The PDK used here is IHP SG13G2 with a modified .lib file: the timing, capacitance and power values were changed, while the .lef, .gds and wire RC files are unchanged. All results below are for the modified .lib, and differ from what the original PDK gives.

File: src/rtl/dsp_simd_addsub.sv
// dsp_simd_addsub: LANES-wide SIMD add/sub/accumulate/load on signed WIDTH-bit lanes.
// Two-stage pipeline: S1 captures operands, S2 registers result, overflow flags and
// the per-lane accumulators. A single global advance stalls both stages together.
// Optional feature: define DSP_SIMD_ADDSUB_SAT_EN to saturate overflowing lanes
// instead of wrapping them.
module dsp_simd_addsub #(
    parameter int unsigned WIDTH = 12,
    parameter int unsigned LANES = 4
) (
    input  logic                     clock,
    input  logic                     reset,
    input  logic                     in_valid,
    output logic                     in_ready,
    input  logic [1:0]               op,
    input  logic [LANES*WIDTH-1:0]   a,
    input  logic [LANES*WIDTH-1:0]   b,
    output logic                     out_valid,
    input  logic                     out_ready,
    output logic [LANES*WIDTH-1:0]   y,
    output logic [LANES-1:0]         ovf
);

    localparam int unsigned DW = LANES * WIDTH;

    localparam logic [1:0] OP_ADD  = 2'b00;
    localparam logic [1:0] OP_SUB  = 2'b01;
    localparam logic [1:0] OP_ACC  = 2'b10;
    localparam logic [1:0] OP_LOAD = 2'b11;

    // Reject out-of-range configurations at elaboration time.
    if (WIDTH < 1 || WIDTH > 12) begin : g_bad_width
        $error("dsp_simd_addsub: WIDTH must be in 1..12");
    end
    if (LANES < 1 || LANES > 4) begin : g_bad_lanes
        $error("dsp_simd_addsub: LANES must be in 1..4");
    end

`ifdef DSP_SIMD_ADDSUB_SAT_EN
    localparam logic [WIDTH-1:0] SAT_MAX = WIDTH'((1 << (WIDTH - 1)) - 1);
    localparam logic [WIDTH-1:0] SAT_MIN = ~SAT_MAX;
`endif

    // Pipeline state
    logic            s1_valid;
    logic [1:0]      s1_op;
    logic [DW-1:0]   s1_a;
    logic [DW-1:0]   s1_b;
    logic [DW-1:0]   acc;

    // Combinational lane results computed from S1 and the accumulators
    logic [DW-1:0]   res_c;
    logic [LANES-1:0] ovf_c;
    logic            advance_c;
    logic            acc_wr_c;

    // Whole pipeline moves when the output slot is empty or being consumed.
    assign advance_c = !out_valid || out_ready;
    assign in_ready  = reset && advance_c;

    // Only accumulate and load beats write back into the accumulators.
    assign acc_wr_c = (s1_op == OP_ACC) || (s1_op == OP_LOAD);

    // Per-lane arithmetic, one extra bit of headroom to detect signed overflow.
    for (genvar i = 0; i < LANES; i++) begin : g_lane
        logic [WIDTH-1:0] lane_a;
        logic [WIDTH-1:0] lane_b;
        logic [WIDTH-1:0] lane_acc;
        logic [WIDTH:0]   ext_a;
        logic [WIDTH:0]   ext_b;
        logic [WIDTH:0]   ext_acc;
        logic [WIDTH:0]   sum;
        logic             lane_ovf;
        logic [WIDTH-1:0] lane_res;

        assign lane_a   = s1_a[i*WIDTH +: WIDTH];
        assign lane_b   = s1_b[i*WIDTH +: WIDTH];
        assign lane_acc = acc[i*WIDTH +: WIDTH];

        assign ext_a   = {lane_a[WIDTH-1], lane_a};
        assign ext_b   = {lane_b[WIDTH-1], lane_b};
        assign ext_acc = {lane_acc[WIDTH-1], lane_acc};

        // Select the exact (WIDTH+1)-bit signed result for this lane.
        always_comb begin
            sum = ext_a;
            case (s1_op)
                OP_ADD:  sum = ext_a + ext_b;
                OP_SUB:  sum = ext_a - ext_b;
                OP_ACC:  sum = ext_acc + ext_a;
                default: sum = ext_a;
            endcase
        end

        // Overflow when the two top bits disagree; a load can never overflow.
        assign lane_ovf = (s1_op != OP_LOAD) && (sum[WIDTH] != sum[WIDTH-1]);

`ifdef DSP_SIMD_ADDSUB_SAT_EN
        // Clamp toward the sign of the exact result.
        assign lane_res = lane_ovf ? (sum[WIDTH] ? SAT_MIN : SAT_MAX) : sum[WIDTH-1:0];
`else
        // Two's complement wrap: keep the low WIDTH bits.
        assign lane_res = sum[WIDTH-1:0];
`endif

        assign res_c[i*WIDTH +: WIDTH] = lane_res;
        assign ovf_c[i]                = lane_ovf;
    end

    // S1: operand register; a bubble enters when no beat is offered.
    always_ff @(posedge clock) begin
        if (!reset) begin
            s1_valid <= 1'b0;
            s1_op    <= 2'b00;
            s1_a     <= '0;
            s1_b     <= '0;
        end else if (advance_c) begin
            s1_valid <= in_valid;
            if (in_valid) begin
                s1_op <= op;
                s1_a  <= a;
                s1_b  <= b;
            end
        end
    end

    // S2: result register and accumulator write-back; y/ovf hold across bubbles.
    always_ff @(posedge clock) begin
        if (!reset) begin
            out_valid <= 1'b0;
            y         <= '0;
            ovf       <= '0;
            acc       <= '0;
        end else if (advance_c) begin
            out_valid <= s1_valid;
            if (s1_valid) begin
                y   <= res_c;
                ovf <= ovf_c;
                if (acc_wr_c) begin
                    acc <= res_c;
                end
            end
        end
    end

endmodule

File: config.mk
export PLATFORM = ihp-sg13g2
export DESIGN_NAME = dsp_simd_addsub
export DESIGN_NICKNAME = d
export VERILOG_FILES = /design/src/rtl/dsp_simd_addsub.sv
export SDC_FILE = /design/constraint.sdc
export NUM_CORES = 1
export LEC_CHECK = 0
export BUFFER_PORTS_ARGS = -buffer_cell sg13g2_buf_2
export CAP_MARGIN = 10
export CORE_ASPECT_RATIO = 1.5
export CORE_UTILIZATION = 39
export CTS_CLUSTER_SIZE = 8
export DETAILED_ROUTE_END_ITERATION = 12
export HOLD_SLACK_MARGIN = 0.05
export LIB_FILES = /design/modified/sg13g2_stdcell_typ_1p20V_25C.lib
export MAX_ROUTING_LAYER = Metal4
export PLACE_DENSITY = 0.56
export SYNTH_ARGS = -nofsm -noshare
export SYNTH_HDL_FRONTEND = slang
export SYNTH_SLANG_ARGS = --single-unit
File: constraint.sdc
create_clock -name clock -period 3.85 [get_ports clock]
set_input_delay 0.77 -clock clock [delete_from_list [all_inputs] [get_ports clock]]
set_output_delay 0.77 -clock clock [all_outputs]
set_load 0.01 [all_outputs]
File: ihp-sg13g2_excerpts/config.mk
# From ihp-sg13g2/config.mk (excerpt)
# A value set with ?= is a default, which the design's own settings replace.
export DONT_USE_CELLS += \
sg13g2_lgcp_1 \
sg13g2_sighold \
sg13g2_slgcp_1 \
sg13g2_dfrbp_2
export CORE_MARGIN ?= 17.5
export PLACE_DENSITY ?= 0.65
export MIN_ROUTING_LAYER    ?= Metal2
export MAX_ROUTING_LAYER    ?= Metal5
File: ihp-sg13g2_excerpts/tech.lef
# From ihp-sg13g2/lef/sg13g2_tech.lef (excerpt)
LAYER Metal1
  TYPE ROUTING ;
  DIRECTION HORIZONTAL ;
  PITCH 0.42 ;
  WIDTH 0.16 ;
END Metal1
LAYER Metal2
  TYPE ROUTING ;
  DIRECTION VERTICAL ;
  PITCH 0.48 ;
  WIDTH 0.20 ;
END Metal2
LAYER Metal3
  TYPE ROUTING ;
  DIRECTION HORIZONTAL ;
  PITCH 0.42 ;
  WIDTH 0.20 ;
END Metal3
LAYER Metal4
  TYPE ROUTING ;
  DIRECTION VERTICAL ;
  PITCH 0.48 ;
  WIDTH 0.20 ;
END Metal4
LAYER Metal5
  TYPE ROUTING ;
  DIRECTION HORIZONTAL ;
  PITCH 0.42 ;
  WIDTH 0.20 ;
END Metal5
# From ihp-sg13g2/lef/sg13g2_stdcell.lef (excerpt)
SITE CoreSite
  CLASS CORE ;
  SIZE 0.48 BY 3.78 ;
END CoreSite
File: ihp-sg13g2_excerpts/setRC.tcl
# From ihp-sg13g2/setRC.tcl (excerpt)
# kohm/um and pF/um, for estimates until the routed wires are extracted.
set_layer_rc -layer Metal2 -resistance 2.53519E-03 -capacitance 1.69121E-04
set_layer_rc -layer Metal3 -resistance 1.54329E-03 -capacitance 1.82832E-04
set_layer_rc -layer Metal4 -resistance 6.31424E-04 -capacitance 1.66454E-04
set_layer_rc -layer Metal5 -resistance 6.84051E-04 -capacitance 8.57431E-05
set_wire_rc -signal -resistance 2.07259E-03 -capacitance 1.73072E-04
set_wire_rc -clock -resistance 2.48603E-03 -capacitance 1.44812E-04
File: ihp-sg13g2_excerpts/modified/cells.lib
/* Modified .lib (not the original IHP SG13G2 values) */
/* An excerpt, not the whole library; the values are the modified ones that the flow read. It holds,
   for a selection of cell families, the type with the most instances after synthesis of run 1. It
   also covers part of the worst setup path after synthesis of run 1. Some of that path's arcs have
   their delay table, with only the index points near the path's slews and loads. Of an arc's
   conditions, only those that set its delay on the path are kept. The other tables are samples, cut
   to their first index points. Other cells, attributes and tables are omitted. */
/* /design/modified/sg13g2_stdcell_typ_1p20V_25C.lib (modified) */
library (sg13g2_stdcell_typ_1p20V_25C) {
  delay_model : table_lookup;
  capacitive_load_unit (1,pf);
  leakage_power_unit : "1pW";
  time_unit : "1ns";
  voltage_unit : "1V";
  nom_voltage : 1.2;
  power_lut_template (POWER_7x7ds1) {
    variable_1 : input_transition_time;
    variable_2 : total_output_net_capacitance;
  }
  lu_table_template (TIMING_DELAY_7x7ds1) {
    variable_1 : input_net_transition;
    variable_2 : total_output_net_capacitance;
  }
  power_lut_template (passive_POWER_7x1ds1) {
    variable_1 : input_transition_time;
  }
  cell (sg13g2_a21oi_1) {
    area : 9.072;
    cell_leakage_power : 240.402;
    pin (Y) {
      direction : "output";
      function : "!((A1*A2)+B1)";
      max_capacitance : 0.3;
      timing () {
        related_pin : "A2";
        timing_sense : negative_unate;
        timing_type : combinational;
        cell_fall (TIMING_DELAY_7x7ds1) {
          index_1 ("0.0186, 0.0966, 0.174");
          index_2 ("0.001, 0.0234");
          values ( \
            "0.0446009, 0.141008", \
            "0.0739757, 0.179095", \
            "0.093285, 0.212081" \
          );
        }
      }
      internal_power () {
        related_pin : "B1";
        rise_power (POWER_7x7ds1) {
          index_1 ("0.0186, 0.0966, 0.174");
          index_2 ("0.001, 0.0234, 0.039");
          values ( \
            "0.00125672, 0.00150747, 0.00148434", \
            "0.00122341, 0.00136801, 0.00139492", \
            "0.00130971, 0.00132511, 0.00135845" \
          );
        }
      }
    }
    pin (A1) {
      direction : "input";
      capacitance : 0.00310434;
      rise_capacitance : 0.0030755;
      fall_capacitance : 0.00313318;
    }
    pin (A2) {
      direction : "input";
      capacitance : 0.00314097;
      rise_capacitance : 0.00318869;
      fall_capacitance : 0.00309325;
    }
    pin (B1) {
      direction : "input";
      capacitance : 0.00296464;
      rise_capacitance : 0.00303726;
      fall_capacitance : 0.00289202;
    }
  }
  cell (sg13g2_and2_1) {
    area : 9.072;
    cell_leakage_power : 159.628;
    pin (X) {
      direction : "output";
      function : "(A*B)";
      max_capacitance : 0.3;
      timing () {
        related_pin : "A";
        timing_sense : positive_unate;
        timing_type : combinational;
        cell_rise (TIMING_DELAY_7x7ds1) {
          index_1 ("0.0186, 0.0966, 0.174");
          index_2 ("0.001, 0.0234, 0.039");
          values ( \
            "0.0948054, 0.193167, 0.255663", \
            "0.140837, 0.24059, 0.302977", \
            "0.171044, 0.271979, 0.334689" \
          );
        }
      }
    }
    pin (A) {
      direction : "input";
      capacitance : 0.00264426;
      rise_capacitance : 0.00264614;
      fall_capacitance : 0.00264237;
    }
    pin (B) {
      direction : "input";
      capacitance : 0.00263756;
      rise_capacitance : 0.00269308;
      fall_capacitance : 0.00258205;
    }
  }
  cell (sg13g2_buf_1) {
    area : 7.2576;
    cell_leakage_power : 180.92;
    pin (X) {
      direction : "output";
      function : "A";
      max_capacitance : 0.3;
    }
    pin (A) {
      direction : "input";
      capacitance : 0.00205968;
      rise_capacitance : 0.00208638;
      fall_capacitance : 0.00203299;
    }
  }
  cell (sg13g2_buf_4) {
    area : 14.5152;
    pin (X) {
      direction : "output";
      function : "A";
      max_capacitance : 1.2;
      timing () {
        related_pin : "A";
        timing_sense : positive_unate;
        timing_type : combinational;
        cell_fall (TIMING_DELAY_7x7ds1) {
          index_1 ("0.0186, 0.0966");
          index_2 ("0.001, 0.0936");
          values ( \
            "0.115523, 0.234295", \
            "0.184713, 0.305352" \
          );
        }
      }
    }
    pin (A) {
      direction : "input";
      capacitance : 0.00336896;
      rise_capacitance : 0.00351187;
      fall_capacitance : 0.00322605;
    }
  }
  cell (sg13g2_dfrbpq_1) {
    area : 48.9888;
    cell_leakage_power : 765.774;
    pin (Q) {
      direction : "output";
      function : "IQ";
      max_capacitance : 0.3;
      timing () {
        related_pin : "CLK";
        timing_sense : non_unate;
        timing_type : rising_edge;
        cell_fall (TIMING_DELAY_7x7ds1) {
          index_1 ("0.0186, 0.0966");
          index_2 ("0.001, 0.0234, 0.039");
          values ( \
            "0.169714, 0.23003, 0.268104", \
            "0.211083, 0.271538, 0.309763" \
          );
        }
      }
    }
    pin (CLK) {
      direction : "input";
      capacitance : 0.00290816;
      rise_capacitance : 0.00311782;
      fall_capacitance : 0.00266357;
      internal_power () {
        rise_power (passive_POWER_7x1ds1) {
          index_1 ("0.0186, 0.0966, 0.174");
          values ( \
            "0.00905838, 0.00874161, 0.00876326" \
          );
        }
      }
    }
    pin (D) {
      direction : "input";
      capacitance : 0.0014906;
      rise_capacitance : 0.00148001;
      fall_capacitance : 0.00150121;
    }
    pin (RESET_B) {
      direction : "input";
      capacitance : 0.00534099;
      rise_capacitance : 0.00535142;
      fall_capacitance : 0.0053323;
    }
    ff (IQ,IQN) {
      clear : "RESET_B'";
      clocked_on : "CLK";
      next_state : "D";
    }
  }
  cell (sg13g2_inv_1) {
    area : 5.4432;
    cell_leakage_power : 106.475;
    pin (Y) {
      direction : "output";
      function : "!(A)";
      max_capacitance : 0.3;
      timing () {
        related_pin : "A";
        timing_sense : negative_unate;
        timing_type : combinational;
        cell_rise (TIMING_DELAY_7x7ds1) {
          index_1 ("0.0186, 0.0966");
          index_2 ("0.001, 0.0234");
          values ( \
            "0.0339318, 0.14008", \
            "0.0657251, 0.210175" \
          );
        }
      }
    }
    pin (A) {
      direction : "input";
      capacitance : 0.0028101;
      rise_capacitance : 0.00286082;
      fall_capacitance : 0.0027594;
    }
  }
  cell (sg13g2_mux2_1) {
    area : 18.144;
    cell_leakage_power : 261.119;
    pin (X) {
      direction : "output";
      function : "(!S*A0)+(S*A1)";
      max_capacitance : 0.3;
      timing () {
        related_pin : "S";
        timing_sense : negative_unate;
        timing_type : combinational;
        when : "(A0 * !A1)";
        cell_fall (TIMING_DELAY_7x7ds1) {
          index_1 ("0.0186, 0.0966, 0.174, 0.3294");
          index_2 ("0.001, 0.0234");
          values ( \
            "0.230088, 0.339775", \
            "0.285507, 0.395075", \
            "0.320822, 0.430194", \
            "0.371478, 0.481007" \
          );
        }
      }
    }
    pin (A0) {
      direction : "input";
      capacitance : 0.00228005;
      rise_capacitance : 0.00231487;
      fall_capacitance : 0.00224523;
    }
    pin (A1) {
      direction : "input";
      capacitance : 0.00236538;
      rise_capacitance : 0.00240006;
      fall_capacitance : 0.0023307;
    }
    pin (S) {
      direction : "input";
      capacitance : 0.00414125;
      rise_capacitance : 0.0041792;
      fall_capacitance : 0.0041033;
    }
  }
  cell (sg13g2_nand2_1) {
    area : 7.2576;
    cell_leakage_power : 152.742;
    pin (Y) {
      direction : "output";
      function : "!(A*B)";
      max_capacitance : 0.3;
      internal_power () {
        related_pin : "B";
        rise_power (POWER_7x7ds1) {
          index_1 ("0.0186, 0.0966");
          index_2 ("0.001, 0.0234");
          values ( \
            "0.00159206, 0.00171248", \
            "0.00146756, 0.00160138" \
          );
        }
      }
    }
    pin (A) {
      direction : "input";
      capacitance : 0.00256848;
      rise_capacitance : 0.0026056;
      fall_capacitance : 0.00253136;
    }
    pin (B) {
      direction : "input";
      capacitance : 0.00265053;
      rise_capacitance : 0.00275547;
      fall_capacitance : 0.00254558;
    }
  }
  cell (sg13g2_nand3_1) {
    area : 9.072;
    pin (Y) {
      direction : "output";
      function : "!(A*B*C)";
      max_capacitance : 0.3;
      timing () {
        related_pin : "B";
        timing_sense : negative_unate;
        timing_type : combinational;
        cell_fall (TIMING_DELAY_7x7ds1) {
          index_1 ("0.0186, 0.0966");
          index_2 ("0.001, 0.0234, 0.039");
          values ( \
            "0.0911683, 0.32258, 0.481611", \
            "0.135605, 0.381441, 0.541275" \
          );
        }
      }
    }
    pin (A) {
      direction : "input";
      capacitance : 0.002563;
      rise_capacitance : 0.00259501;
      fall_capacitance : 0.00253098;
    }
    pin (B) {
      direction : "input";
      capacitance : 0.00267845;
      rise_capacitance : 0.00277227;
      fall_capacitance : 0.00258462;
    }
    pin (C) {
      direction : "input";
      capacitance : 0.00265146;
      rise_capacitance : 0.00275922;
      fall_capacitance : 0.0025437;
    }
  }
  cell (sg13g2_nor2_1) {
    area : 7.2576;
    cell_leakage_power : 101.996;
    pin (Y) {
      direction : "output";
      function : "!(A+B)";
      max_capacitance : 0.3;
    }
    pin (A) {
      direction : "input";
      capacitance : 0.00297987;
      rise_capacitance : 0.00295194;
      fall_capacitance : 0.0030078;
    }
    pin (B) {
      direction : "input";
      capacitance : 0.00286068;
      rise_capacitance : 0.00293291;
      fall_capacitance : 0.00278843;
    }
  }
  cell (sg13g2_nor4_2) {
    area : 21.7728;
    pin (Y) {
      direction : "output";
      function : "!(A+B+C+D)";
      max_capacitance : 0.6;
      timing () {
        related_pin : "D";
        timing_sense : negative_unate;
        timing_type : combinational;
        cell_rise (TIMING_DELAY_7x7ds1) {
          index_1 ("0.0186, 0.0966");
          index_2 ("0.001, 0.0468, 0.078");
          values ( \
            "0.112701, 0.615244, 0.949571", \
            "0.156632, 0.661611, 0.99723" \
          );
        }
      }
    }
    pin (A) {
      direction : "input";
      capacitance : 0.0056437;
      rise_capacitance : 0.0055785;
      fall_capacitance : 0.00570889;
    }
    pin (B) {
      direction : "input";
      capacitance : 0.00560282;
      rise_capacitance : 0.00558581;
      fall_capacitance : 0.00561981;
    }
    pin (C) {
      direction : "input";
      capacitance : 0.00555862;
      rise_capacitance : 0.00558615;
      fall_capacitance : 0.00553109;
    }
    pin (D) {
      direction : "input";
      capacitance : 0.00542329;
      rise_capacitance : 0.00560431;
      fall_capacitance : 0.00524227;
    }
  }
  cell (sg13g2_o21ai_1) {
    area : 9.072;
    cell_leakage_power : 197.558;
    pin (Y) {
      direction : "output";
      function : "!((A1+A2)*B1)";
      max_capacitance : 0.3;
      timing () {
        related_pin : "A1";
        timing_sense : negative_unate;
        timing_type : combinational;
        cell_rise (TIMING_DELAY_7x7ds1) {
          index_1 ("0.0186, 0.0966");
          index_2 ("0.001, 0.0234, 0.039");
          values ( \
            "0.0915729, 0.306369, 0.453448", \
            "0.130627, 0.350764, 0.498231" \
          );
        }
      }
    }
    pin (A1) {
      direction : "input";
      capacitance : 0.00249495;
      rise_capacitance : 0.00256349;
      fall_capacitance : 0.0024264;
    }
    pin (A2) {
      direction : "input";
      capacitance : 0.00247204;
      rise_capacitance : 0.00261038;
      fall_capacitance : 0.00233371;
    }
    pin (B1) {
      direction : "input";
      capacitance : 0.00237513;
      rise_capacitance : 0.00244172;
      fall_capacitance : 0.00230853;
    }
  }
  cell (sg13g2_or3_1) {
    area : 12.7008;
    cell_leakage_power : 157.281;
    pin (X) {
      direction : "output";
      function : "(A+B+C)";
      max_capacitance : 0.3;
    }
    pin (A) {
      direction : "input";
      capacitance : 0.0025164;
      rise_capacitance : 0.00252667;
      fall_capacitance : 0.00250615;
    }
    pin (B) {
      direction : "input";
      capacitance : 0.0024518;
      rise_capacitance : 0.00248745;
      fall_capacitance : 0.00241615;
    }
    pin (C) {
      direction : "input";
      capacitance : 0.00233099;
      rise_capacitance : 0.00242441;
      fall_capacitance : 0.00223758;
    }
  }
  cell (sg13g2_or4_1) {
    area : 14.5152;
    pin (X) {
      direction : "output";
      function : "(A+B+C+D)";
      max_capacitance : 0.3;
      timing () {
        related_pin : "A";
        timing_sense : positive_unate;
        timing_type : combinational;
        cell_fall (TIMING_DELAY_7x7ds1) {
          index_1 ("0.0186, 0.0966");
          index_2 ("0.001, 0.0234");
          values ( \
            "0.348428, 0.511056", \
            "0.397394, 0.559983" \
          );
        }
      }
    }
    pin (A) {
      direction : "input";
      capacitance : 0.00251021;
      rise_capacitance : 0.00252299;
      fall_capacitance : 0.00249744;
    }
    pin (B) {
      direction : "input";
      capacitance : 0.00242224;
      rise_capacitance : 0.00245628;
      fall_capacitance : 0.0023882;
    }
    pin (C) {
      direction : "input";
      capacitance : 0.00239046;
      rise_capacitance : 0.00243991;
      fall_capacitance : 0.00234102;
    }
    pin (D) {
      direction : "input";
      capacitance : 0.00231082;
      rise_capacitance : 0.00241197;
      fall_capacitance : 0.00220967;
    }
  }
  cell (sg13g2_tiehi) {
    area : 7.2576;
    cell_leakage_power : 99.293;
    pin (L_HI) {
      direction : "output";
      function : "1";
    }
  }
  cell (sg13g2_xnor2_1) {
    area : 14.5152;
    cell_leakage_power : 284.36;
    pin (Y) {
      direction : "output";
      function : "!(A^B)";
      max_capacitance : 0.3;
      timing () {
        related_pin : "B";
        timing_sense : positive_unate;
        timing_type : combinational;
        when : "A";
        cell_rise (TIMING_DELAY_7x7ds1) {
          index_1 ("0.0966, 0.174, 0.3294, 0.6408");
          index_2 ("0.001, 0.0234");
          values ( \
            "0.102338, 0.172035", \
            "0.124113, 0.194722", \
            "0.15487, 0.228026", \
            "0.197704, 0.277694" \
          );
        }
      }
    }
    pin (A) {
      direction : "input";
      capacitance : 0.00624019;
      rise_capacitance : 0.00627703;
      fall_capacitance : 0.00620335;
    }
    pin (B) {
      direction : "input";
      capacitance : 0.00564802;
      rise_capacitance : 0.00567167;
      fall_capacitance : 0.00562438;
    }
  }
}
# results with the modified .lib
Word level (Yosys, flattened, before mapping):

Index checks and enable logic that the tools add are counted.

* reduce and logical (&&, ||, !) cells: 12
* $add $sub $neg: 12
* muxes and demuxes: 4
* equality and inequality tests: 8

Operators by type and width (count)
* $pmux W13 S3: 4
* $add A12 B12 Y13: 8
* $sub A12 B12 Y13: 4
* $logic_and A1 B1 Y1: 5
* $eq A2 B2 Y1 const B: 2
* $ne A1 B1 Y1: 4
* $reduce_and A2 Y1: 2
* $reduce_and A3 Y1: 1
* $eq A2 B1 Y1 const B: 1
* $logic_not A2 Y1: 1
* $logic_or A1 B1 Y1: 2
* $ne A2 B2 Y1 const B: 1
* $logic_not A1 Y1: 1

* bits in registers: 200
* word-level logic and storage cells: 44
* input bits: 102
* output and inout port bits: 54

Depth between registers and ports, before layout:

Gate-level depths: netlist of run 1.

* depth in word-level cells: 4
* gate-level depth with buffers: 20
* mapped depth without buffers: 13

Worst setup path after synthesis of run 1:

OpenSTA, ideal clock, no wires.

* kind: reg2reg
* start: reg s1_b[0]
* end: reg acc[11]
* path buffers: 5
* cell stages (with the launch flop): 19
* path slack: -0.416 ns
* data arrival time: 4.116 ns
* path through: dfrbpq_1 buf_16 or4_1 buf_4 nor4_2 mux2_1 nor3_2 buf_8 nand3_1 a22oi_1 or4_1 buf_4 nor4_2 nor4_2 buf_8 mux2_1 nor4_2 xnor2_1 a21oi_1

* word-level cells in the longest chain between the ends: 2
* elaborated cells on any way between the ends: 3

Ends and longest elaborated chain
* from (decl): RTL line 47 `logic [DW-1:0] s1_b;`
* from (signal assigned): RTL line 115 `s1_b <= '0;`
* from (signal assigned): RTL line 121 `s1_b <= b;`
* $sub A12 B12 Y13 or $add A12 B12 Y13 (tied branches): RTL line 88, 87
* $pmux W13 S3 (*): RTL line 86 `case (s1_op)`
* to (signal assigned): RTL line 139 `acc <= res_c;`
* to (decl): RTL line 48 `logic [DW-1:0] acc;`

Mark *: on every way between the ends. The rest lies on a longest branch, timed or not.
A chain may end at the register's enable or synchronous reset.

Worst setup path in the final report of run 1:

* start: reg s1_b[3]
* end: reg ovf[0]

* word-level cells in the longest chain between the ends: 4
* elaborated cells on any way between the ends: 5

Ends and longest elaborated chain
* $sub A12 B12 Y13 or $add A12 B12 Y13 (tied branches): RTL line 88, 87
* $pmux W13 S3 (*): RTL line 86
* $ne A1 B1 Y1 (*): RTL line 95 `assign lane_ovf = (s1_op != OP_LOAD) && (sum[WIDTH] != sum[WIDTH-1]);`
* $logic_and A1 B1 Y1 (*): RTL line 95
* to (signal assigned): RTL line 137 `ovf <= ovf_c;`
* to (decl): RTL line 20 `output logic [LANES-1:0] ovf`

Marked as above.

Cells and area after synthesis of run 1, for the excerpt's cell types:

Cells by type
* nand2_1: count 240, area of all instances 1741.8 um^2
* a21oi_1: count 215, area of all instances 1950.5 um^2
* dfrbpq_1: count 200, area of all instances 9797.8 um^2
* buf_1: count 173, area of all instances 1255.6 um^2
* nand3_1: count 163, area of all instances 1478.7 um^2
* nor2_1: count 142, area of all instances 1030.6 um^2
* o21ai_1: count 128, area of all instances 1161.2 um^2
* and2_1: count 57, area of all instances 517.1 um^2
* xnor2_1: count 53, area of all instances 769.3 um^2
* mux2_1: count 48, area of all instances 870.9 um^2
* inv_1: count 40, area of all instances 217.7 um^2
* buf_4: count 38, area of all instances 551.6 um^2
* or3_1: count 20, area of all instances 254.0 um^2
* or4_1: count 14, area of all instances 203.2 um^2
* nor4_2: count 12, area of all instances 261.3 um^2
* tiehi: count 1, area of all instances 7.3 um^2
* types not in the excerpt (21): count 348, area of all instances 4172.5 um^2
* all cells: count 1892, area of all instances 26241.0 um^2

Slew, load and delay along the worst setup path after synthesis of run 1:

OpenSTA, ideal clock, no wires.

* kind: reg2reg
* clock arrival at the launching flip-flop: 0.0000 ns

Arcs
* dfrbpq_1: timing arc CLK to Q, edge in and out rise to fall, input slew 0.0000 ns, fanout 1, load capacitance 0.0153 pF, arc delay 0.1982 ns
* buf_16: timing arc A to X, edge in and out fall to fall, input slew 0.0609 ns, fanout 9, load capacitance 0.0272 pF, arc delay 0.1626 ns
* or4_1: timing arc A to X, edge in and out fall to fall, input slew 0.0417 ns, fanout 1, load capacitance 0.0032 pF, arc delay 0.3791 ns
* buf_4: timing arc A to X, edge in and out fall to fall, input slew 0.0801 ns, fanout 4, load capacitance 0.0163 pF, arc delay 0.1900 ns
* nor4_2: timing arc D to Y, edge in and out fall to rise, input slew 0.0546 ns, fanout 4, load capacitance 0.0130 pF, arc delay 0.2647 ns
* mux2_1: timing arc S to X, edge in and out rise to fall, input slew 0.3099 ns, fanout 1, load capacitance 0.0057 pF, arc delay 0.3881 ns
* nor3_2: timing arc A to Y, edge in and out fall to rise, input slew 0.0727 ns, fanout 1, load capacitance 0.0079 pF, arc delay 0.2143 ns
* buf_8: timing arc A to X, edge in and out rise to rise, input slew 0.1700 ns, fanout 7, load capacitance 0.0189 pF, arc delay 0.2300 ns
* nand3_1: timing arc B to Y, edge in and out rise to fall, input slew 0.0560 ns, fanout 1, load capacitance 0.0030 pF, arc delay 0.1342 ns
* a22oi_1: timing arc B2 to Y, edge in and out fall to rise, input slew 0.1140 ns, fanout 1, load capacitance 0.0025 pF, arc delay 0.0923 ns
* or4_1: timing arc A to X, edge in and out rise to rise, input slew 0.0749 ns, fanout 1, load capacitance 0.0035 pF, arc delay 0.1990 ns
* buf_4: timing arc A to X, edge in and out rise to rise, input slew 0.0551 ns, fanout 4, load capacitance 0.0170 pF, arc delay 0.1916 ns
* nor4_2: timing arc B to Y, edge in and out rise to fall, input slew 0.0662 ns, fanout 1, load capacitance 0.0056 pF, arc delay 0.0984 ns
* nor4_2: timing arc B to Y, edge in and out fall to rise, input slew 0.0807 ns, fanout 1, load capacitance 0.0079 pF, arc delay 0.3046 ns
* buf_8: timing arc A to X, edge in and out rise to rise, input slew 0.2407 ns, fanout 8, load capacitance 0.0255 pF, arc delay 0.2660 ns
* mux2_1: timing arc S to X, edge in and out rise to fall, input slew 0.0674 ns, fanout 1, load capacitance 0.0057 pF, arc delay 0.2878 ns
* nor4_2: timing arc A to Y, edge in and out fall to rise, input slew 0.0720 ns, fanout 1, load capacitance 0.0057 pF, arc delay 0.2837 ns
* xnor2_1: timing arc B to Y, edge in and out rise to rise, input slew 0.2212 ns, fanout 2, load capacitance 0.0064 pF, arc delay 0.1506 ns
* a21oi_1: timing arc A2 to Y, edge in and out rise to fall, input slew 0.1160 ns, fanout 1, load capacitance 0.0015 pF, arc delay 0.0812 ns

* data arrival time: 4.1164 ns
* required time: 3.7009 ns
* path slack: -0.4155 ns

# results with the modified .lib
==> impl_metrics.py, run 1 <==
metrics = {
    "sta": {
        "layout_worst_path_cycle_share": 1.08,
        "finalWorstPathRequiredPeriod_ps": 4150,
        "hold_viol": 0,
        "relSlewSlack": 0.778,
        "drv_slew": 0,
        "tns_ps": -3140,
        "rsz0062_at_grt": "yes",
        "skew_ps": 11.9,
        "tightest_slew_ps": 558,
        "layout_setup_ws_ps": -301,
        "setup_viol": 18,
        "fmax_mhz": 241,
        "drv_fanout": 1,
    },
    "pwr": {
        "internal_power_mw": 3.82,
        "switching_share": 0.255,
        "clockPowerShare": 0.375,
        "p_per_area_nw_per_um2": 158,
        "leakage_nw": 3830,
        "total_power_mw": 5.14,
        "p_seq_frac": 0.480,
        "power_frac_comb": 0.145,
        "vdd_drop_max_mv": 8.34,
        "p_switching_mw": 1.31,
    },
    "clocking": {
        "cts_tree": "done",
        "htreeDepth": 5,
        "cts_num_sinks": 200,
        "insertion_delay_ps": 610,
        "clock-root-buffer": "buf_16",
        "hold_buffers": 0,
        "clockBufferDepth": 3,
        "numCtsBuffers": 49,
        "clk_pin_slew_ps": 40,
    },
    "drt": {
        "wl_metal3_microns": 23900,
        "avgRoutedWirePerCell_microns": 27.2,
        "wl_metal4_microns": 3130,
        "ant_nets": 0,
        "first_pass_iters": 5,
        "vias": 14200,
        "first_iter_violations": 795,
        "drc": 0,
        "wl_microns": 65900,
        "vias_per_cell": 5.87,
        "drt-metal2-wl_microns": 38800,
        "highest_layer": "Metal4",
    },
    "worst_setup_path": {
        "critPathArrivalTime_ps": 4610,
        "cpMostUsedCell": "or4_1",
        "cp_num_buf_inv": 4,
        "path_cells": "or4_1 > buf_2 > nor3_2 > or4_1 > nand3_1 > and4_1 > or4_1 > nor4_2 > nor4_2 > buf_8 > buf_1 > buf_8 > nor3_1 > a21o_1 > o21ai_1 > a21oi_1",
        "cp_data_required_time_ps": 4310,
        "cp.depth": 16,
        "crit_fanout": 5,
        "startpoint_type": "flip-flop",
        "crit_path_end_kind": "flip-flop",
        "critPathTopFamily": "simple AND/OR/NAND/NOR gates",
        "rr_worst_depth": 16,
        "max_stage_delay_ps": 530,
        "critical_path_class": "reg -> reg",
        "slowest_stage": "or4_1",
    },
    "run_status": {
        "status": "complete, but fails checks",
        "violations": "fanout limit, setup timing",
    },
    "die": {
        "die_x_microns": 247,
        "fp.dieH_microns": 353,
        "core_area_sq_um": 66300,
        "io_pins": 156,
        "tap_cells": 0,
        "start_util": 0.396,
        "die-area_sq_um": 87000,
        "row_count": 83,
    },
    "logic_synthesis": {
        "yosysWarnings": 1,
        "syn_avg_cell_area_sq_um": 13.9,
        "ys_types": 37,
        "yosys_register_bits": 200,
        "yosysSeqAreaShare": 0.373,
        "synthCells": 1892,
        "netlist_area_sq_um": 26200,
    },
    "final_layout": {
        "drive_gt1_frac": 0.153,
        "num_antenna_cells": 0,
        "area_delta_synth_final_pct": 24.1,
        "final_common_cell": "buf_1",
        "stdcell_area_sq_um": 32600,
        "stdcell_count": 2421,
        "fillers": 4074,
        "mostFrequentLayoutCells": "buf_1 (304), nand2_1 (230), a21oi_1 (214), tiehi (200), buf_2 (199)",
        "layout.nets": 2517,
    },
    "global_routing": {
        "antenna_found_initial": 0,
        "grt_start_max_net_pins": 17,
        "grt_pass1_wl_microns": 98900,
        "track_usage": 0.139,
        "grt_pass1_vias": 13900,
        "overflow": 0,
    },
    "place": {
        "placedInstanceArea_sq_um": 29200,
        "dp_slack_ps": -489,
        "port_buffers": 155,
        "gp_congestion": 0.643,
        "hpwl_microns": 53600,
        "placed_cells_incl_taps": 2325,
    },
    "hold_path": {
        "hp-class": "reg -> reg",
        "hold_depth": 2,
    },
    "flow_run": {
        "drv_cap": 0,
    },
}
-- Yosys cell counts --
cell | n | area [sq um]
a21o_1 | 30 | 381
a21oi_1 | 215 | 1950
a21oi_2 | 1 | 14.5
a221oi_1 | 13 | 189
a22oi_1 | 17 | 184
and2_1 | 57 | 517
and3_1 | 23 | 292
and4_1 | 10 | 145
buf_1 | 173 | 1260
buf_16 | 1 | 45.4
buf_2 | 36 | 327
buf_4 | 38 | 552
buf_8 | 22 | 519
dfrbpq_1 | 200 | 9800
dlygate4sd2_1 | 2 | 29.0
inv_1 | 40 | 218
inv_2 | 2 | 14.5
mux2_1 | 48 | 871
nand2_1 | 240 | 1740
nand2_2 | 1 | 10.9
nand2b_1 | 28 | 254
nand3_1 | 163 | 1480
nand3b_1 | 4 | 50.8
nand4_1 | 16 | 174
nor2_1 | 142 | 1030
nor2b_1 | 19 | 172
nor3_1 | 54 | 490
nor3_2 | 5 | 81.6
nor4_1 | 18 | 196
nor4_2 | 12 | 261
o21ai_1 | 128 | 1160
or2_1 | 12 | 109
or3_1 | 20 | 254
or4_1 | 14 | 203
tiehi | 1 | 7.26
xnor2_1 | 53 | 769
xor2_1 | 34 | 494
-- layer usage --
metal   track usage  vias up
Metal5            -        -
Metal4      0.00561        0
Metal3        0.128      400
Metal2        0.285     6419
Metal1            -     7382
-- area by class of cell --
cell class | instances | area [sq um] | area share
tie | 200 | 1450 | 0.0446
inverter | 42 | 240 | 0.00735
multi-input combinational | 1377 | 13800 | 0.424
sequential | 200 | 9810 | 0.301
timing repair buffer | 545 | 5010 | 0.154
clock buffer | 49 | 2220 | 0.0682
clock inverter | 8 | 43.5 | 0.00134
-- metrics by stage --
stage	hold WS, ps	util
CTS	363	0.484
floorplan	330	-
finish	363	0.491
global route	383	0.491
detailed placement	349	0.441
global placement	343	0.441
-- worst reg2reg max path: cells and delay by family (launching register included) --
kind                   cells  stage delay [ps]
buffers and inverters      4              830
and+or+nand+nor            9             2680
DFF                        1              200
AOI/OAI and AO/OA          3              290
-- cells by family (layout without fill, tap and decap cells) --
| family | Yosys count | in the layout | synth area share |
|---|---|---|---|
| AO/OA/AOI/OAI | 404 | 404 | 0.148 |
| XOR/XNOR | 87 | 87 | 0.0481 |
| buffers and inverters | 314 | 644 | 0.113 |
| flip-flops | 200 | 200 | 0.373 |
| multiplexers | 48 | 48 | 0.0332 |
| other | 1 | 200 | 0.000277 |
| AND/OR/NAND/NOR | 838 | 838 | 0.284 |
-- flip-flops by register name, summed over array words and instances, names as in the netlist --
name,cells
acc,48
out_valid,1
ovf,4
s1_a,48
s1_b,48
s1_op,2
s1_valid,1
y,48
-- power by group through the flow --
stage	Clock [mW]	Sequential (mW)	Combinational, mW
CTS	1.95	2.47	0.718
detailed placement	0	2.50	0.694
floorplan	0	2.45	0.516
finish	1.93	2.47	0.746
global route	2.04	2.48	0.845
global placement	0	2.50	0.680
-- worst paths after layout --
| check | start | to | slack (ps) |
|---|---|---|---|
| worst min-delay path | ovf[0] | ovf[0] | 360 |
| worst max-delay path | s1_b[3] | ovf[0] | -300 |
| worst min register to register | ovf[0] | ovf[0] | 360 |
| worst max register to register | s1_b[3] | ovf[0] | -300 |
-- what timing repair did --
action | 4_1_cts | 5_1_grt
pin swaps | 35 | 76
setup buffers | 25 | 22
setup endpoints to repair | 44 | 48
resized for setup | 58 | 75
hold endpoints to repair | 0 | 0
Note: power is estimated with default switching activity, not from simulation.
==> inputs of run 2 (changes only) <==
- MAX_ROUTING_LAYER: Metal4 -> unset
# results with the modified .lib
==> impl_metrics.py, run 2 (same netlist as run 1, synthesis figures left out) <==
metrics = {
    "sta": {
        "rsz0062_at_grt": "yes",
        "hold_viol": 0,
        "relSlewSlack": 0.757,
        "fmax_mhz": 241,
        "tightest_slew_ps": 608,
        "layout_worst_path_cycle_share": 1.08,
        "skew_ps": 10.1,
        "setup_viol": 17,
        "finalWorstPathRequiredPeriod_ps": 4150,
        "drv_fanout": 1,
        "layout_setup_ws_ps": -301,
        "drv_slew": 0,
        "tns_ps": -3160,
    },
    "worst_setup_path": {
        "reg2reg_setup_slack_ps": -300,
        "critical_path_class": "reg -> reg",
        "r2r-end": "y[11]",
        "rr_worst_depth": 14,
        "cp_data_required_time_ps": 4320,
        "r2r_start": "s1_b[3]",
        "setup.worst_path.start": "s1_b[3]",
        "startpoint_type": "flip-flop",
        "crit_fanout": 7,
        "critPathArrivalTime_ps": 4620,
        "crit_path_end_kind": "flip-flop",
    },
    "global_routing": {
        "grt_pass1_wl_microns": 98800,
        "grtUsagemetal2": 0.285,
        "track_usage": 0.100,
        "grt_use_metal3": 0.128,
        "use_metal4": 0.00561,
        "grt-busiest-layer": "Metal2",
        "grt_start_max_net_pins": 17,
        "grt_pass1_vias": 13800,
        "antenna_found_initial": 0,
        "overflow": 0,
    },
    "final_layout": {
        "area_delta_synth_final_pct": 24.0,
        "final_common_cell": "buf_1",
        "layout.nets": 2516,
        "drive_gt1_frac": 0.152,
        "mostFrequentLayoutCells": "buf_1 (304), nand2_1 (230), a21oi_1 (214), tiehi (200), buf_2 (198)",
        "num_antenna_cells": 0,
    },
    "drt": {
        "drc": 0,
        "drt-metal2-wl_microns": 38800,
        "ant_nets": 0,
        "wl_microns": 65900,
        "wl_metal4_microns": 3180,
        "vias_per_cell": 5.88,
        "wl_metal3_microns": 23900,
        "first_pass_iters": 5,
        "first_iter_violations": 673,
        "vias": 14200,
        "avgRoutedWirePerCell_microns": 27.2,
    },
    "die": {
        "io_pins": 156,
        "start_util": 0.396,
        "tap_cells": 0,
        "core_area_sq_um": 66300,
        "die_x_microns": 247,
        "fp.dieH_microns": 353,
        "die-area_sq_um": 87000,
        "row_count": 83,
    },
    "clocking": {
        "cts_num_sinks": 200,
        "clock-root-buffer": "buf_16",
        "cts_tree": "done",
        "clk_pin_slew_ps": 40,
        "clockBufferDepth": 3,
        "insertion_delay_ps": 610,
        "htreeDepth": 5,
        "numCtsBuffers": 49,
        "hold_buffers": 0,
    },
    "pwr": {
        "leakage_nw": 3830,
        "vdd_drop_max_mv": 9.15,
        "p_per_area_nw_per_um2": 158,
    },
    "place": {
        "port_buffers": 155,
        "dp_slack_ps": -489,
        "gp_congestion": 0.517,
        "hpwl_microns": 53600,
    },
    "hold_path": {
        "holdPathEnd": "ovf[0]",
        "hp-class": "reg -> reg",
        "hp-start": "ovf[0]",
        "hold_depth": 2,
    },
    "run_status": {
        "violations": "fanout limit, setup timing",
        "status": "complete, but fails checks",
    },
    "flow_run": {
        "drv_cap": 0,
    },
}
[run 2: changes by cell type in the layout (fill, tap and decap cells not counted), sizes merged]
| cell | previous run | this run |
|---|---|---|
| buf | 594 | 593 |
[run 2: worst max-delay path by stage]
stage / to / slack, ps / cells after the start
floorplan: acc[11] / -320 / 18
global placement: y[11] / -410 / 13
detailed placement: y[11] / -490 / 13
CTS: y[11] / -340 / 14
global route: y[11] / -610 / 14
finish: y[11] / -300 / 14
[run 2: layout make-up]
class                   instances  area (sq um)
repair buffers                544          4980
fillers                      4075         33700
clock inverters                 8          43.5
clock buffers                  49          2220
inverters                      42           240
flip-flops and latches        200          9810
multi-input cells            1377         13800
tie cells                     200          1450
[run 2: report_power, final]
part,internal [mW],total (mW),switching [mW]
Combinational,0.262,0.746,0.483
Clock,1.17,1.93,0.760
Sequential,2.39,2.47,0.0714
[run 2: worst max-delay path: stages, from the launching register on]
cell      delay (ps)
dfrbpq_1         200
or4_1            420
nor4_2           360
mux2_1           410
nor3_2           370
nand3_1          240
a22oi_1          130
or4_1            310
nor4_2           140
nor4_2           300
buf_8            280
mux2_1           300
nor4_2           280
xnor2_1          170
a21oi_1           90
[run 2: what timing repair did]
item                       CTS  global route
pin swaps                   35            75
setup buffers               25            21
setup endpoints to repair   44            48
gates resized for setup     58            73
[run 2: metal layers]
metal | share of wire | up-vias
Metal3 | 0.36 | 389
Metal4 | 0.048 | 0
Metal1 | - | 7380
Metal2 | 0.59 | 6456
Metal5 | 0 | -
[run 2: metrics by stage]
stage,hold WS (ps),instance area (sq um),util,power (mW),instances
final,362,32500,0.491,5.14,2420
after global routing,383,32500,0.491,5.36,2420
after CTS,363,32000,0.484,5.14,2406
after detailed placement,349,29200,0.441,3.19,2325
after global placement,343,29200,0.441,3.18,2325
after floorplan,330,27700,-,2.96,2091
